`src/rtl/regfile_wr_arbiter_if.sv`:
```
// Write-port bundle between the writeback requesters and the register file:
// clear request, two valid/ready requesters, and the decoder-facing write outputs.
interface regfile_wr_arbiter_if #(
  parameter int unsigned DATA_W = 32,
  parameter int unsigned ADDR_W = 5
);
  logic              clr;
  logic              req0_valid;
  logic [ADDR_W-1:0] req0_addr;
  logic [DATA_W-1:0] req0_data;
  logic              req0_ready;
  logic              req1_valid;
  logic [ADDR_W-1:0] req1_addr;
  logic [DATA_W-1:0] req1_data;
  logic              req1_ready;
  logic              we;
  logic [ADDR_W-1:0] waddr;
  logic [DATA_W-1:0] wdata;
  logic              init_busy;

  // Requester / register-file side.
  modport master (
    output clr,
    output req0_valid, req0_addr, req0_data,
    input  req0_ready,
    output req1_valid, req1_addr, req1_data,
    input  req1_ready,
    input  we, waddr, wdata, init_busy
  );

  // Arbiter side.
  modport slave (
    input  clr,
    input  req0_valid, req0_addr, req0_data,
    output req0_ready,
    input  req1_valid, req1_addr, req1_data,
    output req1_ready,
    output we, waddr, wdata, init_busy
  );
endinterface

```
`src/rtl/regfile_wr_arbiter.sv`:
```
// Register-file write-port sequencer: zero-fills every register after reset or
// clear, then shares the port round-robin between the ALU and load writebacks.
module regfile_wr_arbiter #(
  parameter int unsigned DATA_W = 32,
  parameter int unsigned ADDR_W = 5,
  parameter int unsigned NREGS  = 32
) (
  input logic                  clk,
  input logic                  rst_n,
  regfile_wr_arbiter_if.slave  bus
);

  localparam int unsigned CNT_W = ADDR_W + 1;
  localparam logic [CNT_W-1:0] CNT_LAST = CNT_W'(NREGS - 1);

  typedef enum logic {
    ST_INIT = 1'b0,
    ST_RUN  = 1'b1
  } state_t;

  state_t            state_q, state_d;
  logic [CNT_W-1:0]  cnt_q, cnt_d;
  logic              rr_q, rr_d;
  logic              we_q, we_d;
  logic [ADDR_W-1:0] waddr_q, waddr_d;
  logic [DATA_W-1:0] wdata_q, wdata_d;
  logic              busy_q, busy_d;
  logic              grant0, grant1;

  // State and registered outputs.
  always_ff @(posedge clk or negedge rst_n) begin
    if (!rst_n) begin
      state_q <= ST_INIT;
      cnt_q   <= '0;
      rr_q    <= 1'b0;
      we_q    <= 1'b0;
      waddr_q <= '0;
      wdata_q <= '0;
      busy_q  <= 1'b1;
    end else begin
      state_q <= state_d;
      cnt_q   <= cnt_d;
      rr_q    <= rr_d;
      we_q    <= we_d;
      waddr_q <= waddr_d;
      wdata_q <= wdata_d;
      busy_q  <= busy_d;
    end
  end

  // Next-state, grant and write-port decisions.
  always_comb begin
    state_d = state_q;
    cnt_d   = cnt_q;
    rr_d    = rr_q;
    we_d    = 1'b0;
    waddr_d = waddr_q;
    wdata_d = wdata_q;
    busy_d  = busy_q;
    grant0  = 1'b0;
    grant1  = 1'b0;

    case (state_q)
      ST_INIT: begin
        we_d    = 1'b1;
        waddr_d = cnt_q[ADDR_W-1:0];
        wdata_d = '0;
        busy_d  = 1'b1;
        if (cnt_q == CNT_LAST) begin
          state_d = ST_RUN;
          cnt_d   = '0;
        end else begin
          cnt_d = cnt_q + CNT_W'(1);
        end
      end

      ST_RUN: begin
        busy_d = 1'b0;
        if (bus.clr) begin
          state_d = ST_INIT;
          cnt_d   = '0;
          busy_d  = 1'b1;
        end else begin
          // rr_q names the requester favoured when both are pending.
          if (bus.req0_valid && (!bus.req1_valid || !rr_q)) begin
            grant0 = 1'b1;
          end else if (bus.req1_valid) begin
            grant1 = 1'b1;
          end

          // Register 0 is hardwired zero: accept the write but keep WE low.
          if (grant0) begin
            we_d    = (bus.req0_addr != '0);
            waddr_d = bus.req0_addr;
            wdata_d = bus.req0_data;
            rr_d    = 1'b1;
          end else if (grant1) begin
            we_d    = (bus.req1_addr != '0);
            waddr_d = bus.req1_addr;
            wdata_d = bus.req1_data;
            rr_d    = 1'b0;
          end
        end
      end

      default: begin
        state_d = ST_INIT;
        cnt_d   = '0;
      end
    endcase
  end

  assign bus.req0_ready = grant0;
  assign bus.req1_ready = grant1;
  assign bus.we         = we_q;
  assign bus.waddr      = waddr_q;
  assign bus.wdata      = wdata_q;
  assign bus.init_busy  = busy_q;

endmodule

```
`src/flat_wrapper.sv`:
```
// flat-port wrapper written by rule: the top's interface ports become plain ports
module regfile_wr_arbiter_flat 
#(
  parameter int unsigned DATA_W = 32,
  parameter int unsigned ADDR_W = 5,
  parameter int unsigned NREGS  = 32
)
  (clk, rst_n, bus_clr, bus_req0_valid, bus_req0_addr, bus_req0_data, bus_req0_ready, bus_req1_valid, bus_req1_addr, bus_req1_data, bus_req1_ready, bus_we, bus_waddr, bus_wdata, bus_init_busy);
  regfile_wr_arbiter_if #(.DATA_W(DATA_W), .ADDR_W(ADDR_W)) bus_i ();
  input logic clk;
  input logic rst_n;
  input wire logic [$bits(bus_i.clr)-1:0] bus_clr;
  input wire logic [$bits(bus_i.req0_valid)-1:0] bus_req0_valid;
  input wire logic [$bits(bus_i.req0_addr)-1:0] bus_req0_addr;
  input wire logic [$bits(bus_i.req0_data)-1:0] bus_req0_data;
  output wire logic [$bits(bus_i.req0_ready)-1:0] bus_req0_ready;
  input wire logic [$bits(bus_i.req1_valid)-1:0] bus_req1_valid;
  input wire logic [$bits(bus_i.req1_addr)-1:0] bus_req1_addr;
  input wire logic [$bits(bus_i.req1_data)-1:0] bus_req1_data;
  output wire logic [$bits(bus_i.req1_ready)-1:0] bus_req1_ready;
  output wire logic [$bits(bus_i.we)-1:0] bus_we;
  output wire logic [$bits(bus_i.waddr)-1:0] bus_waddr;
  output wire logic [$bits(bus_i.wdata)-1:0] bus_wdata;
  output wire logic [$bits(bus_i.init_busy)-1:0] bus_init_busy;
  assign bus_i.clr = bus_clr;
  assign bus_i.req0_valid = bus_req0_valid;
  assign bus_i.req0_addr = bus_req0_addr;
  assign bus_i.req0_data = bus_req0_data;
  assign bus_req0_ready = bus_i.req0_ready;
  assign bus_i.req1_valid = bus_req1_valid;
  assign bus_i.req1_addr = bus_req1_addr;
  assign bus_i.req1_data = bus_req1_data;
  assign bus_req1_ready = bus_i.req1_ready;
  assign bus_we = bus_i.we;
  assign bus_waddr = bus_i.waddr;
  assign bus_wdata = bus_i.wdata;
  assign bus_init_busy = bus_i.init_busy;
  regfile_wr_arbiter #(.DATA_W(DATA_W), .ADDR_W(ADDR_W), .NREGS(NREGS)) u_core (.clk(clk), .rst_n(rst_n), .bus(bus_i));
endmodule
```
`config.mk`:
```
export PLATFORM = asap7
export DESIGN_NAME = regfile_wr_arbiter_flat
export DESIGN_NICKNAME = d
export VERILOG_FILES = /design/src/rtl/regfile_wr_arbiter_if.sv /design/src/rtl/regfile_wr_arbiter.sv /design/src/flat_wrapper.sv
export SDC_FILE = /design/constraint.sdc
export NUM_CORES = 1
export LEC_CHECK = 0
export BUFFER_PORTS_ARGS = -buffer_cell BUFx4_ASAP7_75t_R
export CORE_AREA = 1 1 9.8 14.3
export CORNER = TC
export CTS_BUF_LIST = BUFx4_ASAP7_75t_R
export DETAILED_ROUTE_END_ITERATION = 16
export DIE_AREA = 0 0 10.8 15.3
export GPL_ROUTABILITY_DRIVEN = 1
export GPL_TIMING_DRIVEN = 0
export HOLD_SLACK_MARGIN = 15.0
export MAX_ROUTING_LAYER = M5
export REMOVE_ABC_BUFFERS = 1
export SLEW_MARGIN = 20
export SYNTH_ARGS = -nofsm -noshare
export SYNTH_HDL_FRONTEND = slang
export SYNTH_SLANG_ARGS = --single-unit
export TNS_END_PERCENT = 100
```
`constraint.sdc`:
```
# times in ps, capacitances in fF
create_clock -name clk -period 299 [get_ports clk]
set_clock_uncertainty 10 [all_clocks]
set_input_delay 29.9 -clock clk [delete_from_list [all_inputs] [get_ports clk]]
set_output_delay 29.9 -clock clk [all_outputs]
set_load 5 [all_outputs]
```
---- Word-level counts from Yosys, hierarchy flattened ----
Cells that the tools add are included.
storage, ports and cells
  flip-flop bits (word level) ............. 47
  input port bits ......................... 79
  output and inout port bits .............. 41
  word-level logic and storage cells ...... 56
operators by class
  add/subtract/negate cells ............... 1
  equality and inequality tests ........... 4
  mux-type cells .......................... 33
  bitwise gates (word level) .............. 2
  reductions and logical operators ........ 9
operators by type and width
  operator               count
  $mux W32               3
  $pmux W32 S2           1
  $mux W1                19
  $mux W5                3
  $mux W6                2
  $pmux W6 S2            1
  $pmux W5 S2            1
  $reduce_bool A5 Y1     2
  $add A6 B1 Y6 const B  1
  $eq A6 B5 Y1 const B   1
  $pmux W1 S2            3
  $ne A2 B2 Y1 const B   2
  $ne A3 B3 Y1 const B   1
  $reduce_and A3 Y1      1
  $logic_not A1 Y1       2
  $not A1 Y1             2
  $reduce_and A2 Y1      1
  $reduce_bool A2 Y1     1
  $logic_and A1 B1 Y1    1
  $logic_or A1 B1 Y1     1

---- Longest topological paths before layout ----
  depth after elaboration ................. 10
  mapped depth ............................ 6
  depth with buffers taken out ............ 4

---- Least setup slack after synthesis ----
No wires, ideal clock.
  kind .................................... register -> output
  from .................................... register u_core.rr_q
  to ...................................... output port bus_req0_ready
  arrival ................................. 191.8 ps
  required time ........................... 259.1 ps
  path slack .............................. 67.3 ps
  stages on the path, launching flop included .. 6
  path buffers ............................ 2
  cell sequence ........................... DFFASRHQNx1 BUFx4f OAI21x1 BUFx6f OR2x2 INVx1
between the ends
  longest elaborated chain between the ends .. 8
RTL lines
  item                      line                      text
  start: declaration        regfile_wr_arbiter.sv:23  logic rr_q, rr_d;
  start signal: assignment  regfile_wr_arbiter.sv:43  rr_q <= rr_d;
  $logic_not A1 Y1          regfile_wr_arbiter.sv:85  if (bus.req0_valid && (!bus.req1_valid || !rr_q)) begin
  $logic_or A1 B1 Y1        regfile_wr_arbiter.sv:85
  $logic_and A1 B1 Y1       regfile_wr_arbiter.sv:85
  $mux W1                   regfile_wr_arbiter.sv:85
  $mux W1                   regfile_wr_arbiter.sv:79  if (bus.clr) begin
  $mux W1                   regfile_wr_arbiter.sv:63  case (state_q)
  $mux W1                   regfile_wr_arbiter.sv:79
  $mux W1                   regfile_wr_arbiter.sv:63
  end: declaration          flat_wrapper.sv:16        output wire logic [$bits(bus_i.req0_ready)-1:0] bus_req0_ready;
Every way passes these cells. The select of a mux whose other input is x is not followed.

---- Final worst setup path ----
  from .................................... register u_core.state_q
  to ...................................... output port bus_req0_ready
between the ends
  longest elaborated chain between the ends .. 1
RTL lines
  item                      line                      text
  start: declaration        regfile_wr_arbiter.sv:21  state_t state_q, state_d;
  start signal: assignment  regfile_wr_arbiter.sv:41  state_q <= state_d;
  $mux W1                   regfile_wr_arbiter.sv:63
Every way passes these cells.

==> insert_results.sql <==
INSERT INTO impl_metrics (metric_group, metric, value, unit) VALUES
('run_status', 'outcome', 'complete, no violations', ''),
('final_layout', 'finalNetCount', '550', ''),
('yosys', 'yosys.cell_types.count', '27', ''),
('final_layout', 'final_layout_size_suffix_gt1_share', '55.30', '%'),
('global_route', 'grt_pass1_vias', '3547', ''),
('critical_path', 'startpoint_type', 'register', ''),
('drt', 'm3RoutedLength', '594', 'um'),
('timing', 'layout_worst_path_cycle_share', '91.47', '%'),
('place', 'place_ws', '-130.4', 'ps'),
('critical_path', 'path_max_fanout', '4', ''),
('yosys', 'synthesis.area', '39.38', 'um^2'),
('die', 'placementRows', '48', ''),
('cts', 'tritoncts_clock_tree', 'done', ''),
('critical_path', 'sort_of_element_at_the_end_of_the_critical_path', 'primary output', ''),
('drt', 'drc_errors', '0', ''),
('place', 'numPortBuffers', '119', ''),
('worst_hold_path', 'min_path_type', 'primary input to register', ''),
('drt', 'dr.first_iter.drc_count', '124', ''),
('die', 'initial_core_util', '34.74', '%'),
('die', 'io-pin-count', '120', ''),
('cts', 'cts_made_buffers', '5', ''),
('timing', 'final_worst_path_period_need', '273.5', 'ps'),
('global_route', 'grt_max_degree', '48', ''),
('critical_path', 'critical-path-slowest-cell', 'DFFASRHQNx1_ASAP7_75t_R', ''),
('critical_path', 'cp_cell_sequence', 'NOR2x2 > INVx4 > OR2x2 > INVx1 > BUFx4', ''),
('cts', 'insertion_delay_to_the_later_sink_of_the_worst_skew_pair', '58', 'ps'),
('run', 'maxCapViolations', '0', ''),
('timing', 'hold_violations', '0', ''),
('yosys', 'synth-seq-cells', '47', ''),
('critical_path', 'r2r_slack', '43', 'ps'),
('final_layout', 'layout.cells.most_common_list', 'BUFx4_ASAP7_75t_R, DFFASRHQNx1_ASAP7_75t_R, TIEHIx1_ASAP7_75t_R, INVx1_ASAP7_75t_R, BUFx2_ASAP7_75t_R', ''),
('cts', 'cts_sinks', '47', ''),
('die', 'fp.dieH', '15.30', 'um'),
('timing', 'drv_slew', '0', ''),
('place', 'globalplace.congestion', '0.5401', ''),
('timing', 'timing_worst_slew_pin_value', '216.6', 'ps'),
('critical_path', 'crit_type', 'register to primary output', ''),
('cts', 'clk_pin_slew', '27', 'ps'),
('timing', 'rsz0062_at_grt', 'false', ''),
('global_route', 'groute.usage.overall', '11.25', '%'),
('drt', 'routed_wire_length_per_instance', '1.993', 'um'),
('cts', 'htree_levels', '2', ''),
('drt', 'detail_route.vias_per_cell', '6.303', ''),
('global_route', 'grt_pass1_wl', '1768', 'um'),
('die', 'die_w', '10.80', 'um'),
('yosys', 'postSynthAreaPerCell', '0.1437', 'um^2'),
('drt', 'antenna_violating_nets_post_route', '0', ''),
('cts', 'clock_tree.root_cell', 'BUFx4_ASAP7_75t_R', ''),
('drt', 'finalWirelength', '1132', 'um'),
('place', 'dp.final_hpwl', '757.3', 'um'),
('pwr', 'worst_ir_drop_vdd', '3.281', 'mV'),
('timing', 'fmax', '3656', 'MHz'),
('yosys', 'yosysWarningCount', '1', ''),
('critical_path', 'critPathArrivalTime', '234', 'ps'),
('final_layout', 'final_antenna_diode_count', '0', ''),
('pwr', 'cellLeakagePower', '48.55', 'nW'),
('drt', 'drt_pass1_iterations', '4', ''),
('timing', 'worst_slew_margin_rel', '32.30', '%'),
('drt', 'top_signal_layer_used', 'M5', ''),
('global_route', 'grt_remaining_overflow', '0', ''),
('final_layout', 'fillers', '656', ''),
('pwr', 'design_power_total', '0.0006480', 'W'),
('final_layout', 'syn2layout_area_growth', '49.02', '%'),
('yosys', 'ys_seq_area_share', '45.24', '%'),
('final_layout', 'final_util', '51.76', '%'),
('drt', 'num_vias', '3580', ''),
('drt', 'route.layer.m2.wl', '348', 'um'),
('timing', 'setup_viol', '0', ''),
('yosys', 'postSynthCellCount', '274', ''),
('die', 'dieArea', '165.2', 'um^2'),
('die', 'coreArea', '113.4', 'um^2'),
('pwr', 'power.density_cell_area', '11040', 'nW/um^2'),
('timing', 'final_critical_path_setup_slack', '25.49', 'ps'),
('critical_path', 'critPathMaxStageDelay', '74', 'ps'),
('final_layout', 'layout_commonest_cell', 'BUFx4_ASAP7_75t_R', ''),
('drt', 'm4_length', '92', 'um'),
('cts', 'max-clock-path-buffers', '2', ''),
('critical_path', 'data_required_time_of_the_worst_path', '259', 'ps');
per-layer routing:
metal  GRT usage, %  up-vias
M1                -     1344
M6                -        0
M5            4.490        0
M2            16.36     1904
M3            18.89      241
M4            2.141       91
M7                -        -
layout make-up:
| type | instances | area (um^2) | area share, % |
|---|---|---|---|
| Clock buffer | 7 | 0.7144 | 1.217 |
| Clock inverter | 1 | 0.05832 | 0.09938 |
| Inverter | 47 | 2.187 | 3.727 |
| Multi-Input combinational cell | 151 | 16.68 | 28.42 |
| Sequential cell | 47 | 17.82 | 30.36 |
| Tap cell | 96 | 2.799 | 4.770 |
| Tie cell | 47 | 2.056 | 3.503 |
| Timing Repair Buffer | 172 | 16.37 | 27.90 |
cell families after synthesis:
family,share of synthesized area (%)
XOR/XNOR,0.8145
AO/OA/AOI/OAI,34.73
flip-flops,45.24
buffers and inverters,12.29
other,0.1111
AND/OR/NAND/NOR,6.812
worst paths after layout:
check                                                  end  cells past startpoint                         from
setup / recovery                            bus_req0_ready                      5     u_core.state_q$_DFF_PN0_
hold / removal             u_core.bus.waddr[4]$_DFFE_PN0P_                      3             bus_req0_addr[4]
setup reg to reg               u_core.cnt_q[4]$_DFFE_PN0P_                      5     u_core.state_q$_DFF_PN0_
hold reg to reg                u_core.cnt_q[5]$_DFFE_PN0P_                      1  u_core.cnt_q[5]$_DFFE_PN0P_
max in group asynchronous   u_core.bus.init_busy$_DFF_PN1_                      3                        rst_n
min in group asynchronous  u_core.bus.wdata[6]$_DFFE_PN0P_                      3                        rst_n
power breakdown:
group / internal [W] / total, W / switching (W)
combinational: 0.000165 / 0.000340 / 0.000175
clock: 0.0000431 / 0.000102 / 0.0000593
sequential: 0.000179 / 0.000206 / 0.0000272
total: 0.000387 / 0.000648 / 0.000261
through the flow:
stage	hold WS, ps	setup TNS [ps]	cells	area (um^2)
2_1_floorplan	-6.768	-3464	292	38.71
3_3_place_gp	43.09	-7339	507	53.65
3_5_place_dp	46.01	-4416	509	53.96
4_1_cts	16.93	0	568	58.68
5_1_grt	15.97	0	568	58.68
6_report	17.24	0	568	58.68
sequential cells by signal, summed over array words and instances, names as in the netlist:
name                  cells
u_core.bus.wdata         32
u_core.bus.init_busy      1
u_core.rr_q               1
u_core.bus.waddr          5
u_core.state_q            1
u_core.cnt_q              6
u_core.bus.we             1
synthesized netlist by cell type:
| cell | number | area share, % |
|---|---|---|
| BUFx2_ASAP7_75t_R | 14 | 2.6 |
| BUFx3_ASAP7_75t_R | 6 | 1.3 |
| DFFASRHQNx1_ASAP7_75t_R | 47 | 45 |
| BUFx4f_ASAP7_75t_R | 1 | 0.30 |
| AND3x1_ASAP7_75t_R | 5 | 1.1 |
| OAI22x1_ASAP7_75t_R | 1 | 0.37 |
| AOI21x1_ASAP7_75t_R | 3 | 0.89 |
| OR5x1_ASAP7_75t_R | 2 | 0.59 |
| OAI21x1_ASAP7_75t_R | 5 | 1.5 |
| OR2x2_ASAP7_75t_R | 2 | 0.44 |
| OA211x2_ASAP7_75t_R | 35 | 10 |
| NAND2x1_ASAP7_75t_R | 4 | 0.89 |
| OA21x2_ASAP7_75t_R | 1 | 0.26 |
| AO32x1_ASAP7_75t_R | 3 | 0.89 |
| XNOR2x2_ASAP7_75t_R | 2 | 0.81 |
| AO221x1_ASAP7_75t_R | 1 | 0.37 |
| AO32x2_ASAP7_75t_R | 32 | 11 |
| INVx4_ASAP7_75t_R | 1 | 0.22 |
| NOR2x1_ASAP7_75t_R | 6 | 1.3 |
| BUFx6f_ASAP7_75t_R | 7 | 2.6 |
| OR3x1_ASAP7_75t_R | 6 | 1.3 |
| AO21x1_ASAP7_75t_R | 37 | 8.2 |
| AO221x2_ASAP7_75t_R | 3 | 1.2 |
| TIEHIx1_ASAP7_75t_R | 1 | 0.11 |
| INVx1_ASAP7_75t_R | 45 | 5.0 |
| INVx5_ASAP7_75t_R | 1 | 0.26 |
| NOR2x2_ASAP7_75t_R | 3 | 1.1 |
critical path, delay by kind of cell (launching register included):
kind / cells / cell delay [ps]
DFF: 1 / 74
buffers and inverters: 3 / 50
and+or+nand+nor: 2 / 50
timing repair:
action / CTS / global route
gates resized for setup: 1 / 0
endpoints found under the hold margin: 94 / 0
setup endpoints to repair: 46 / 0
hold buffers: 44 / 0
setup buffers: 7 / 0
Power figures use the tool's default switching activity.
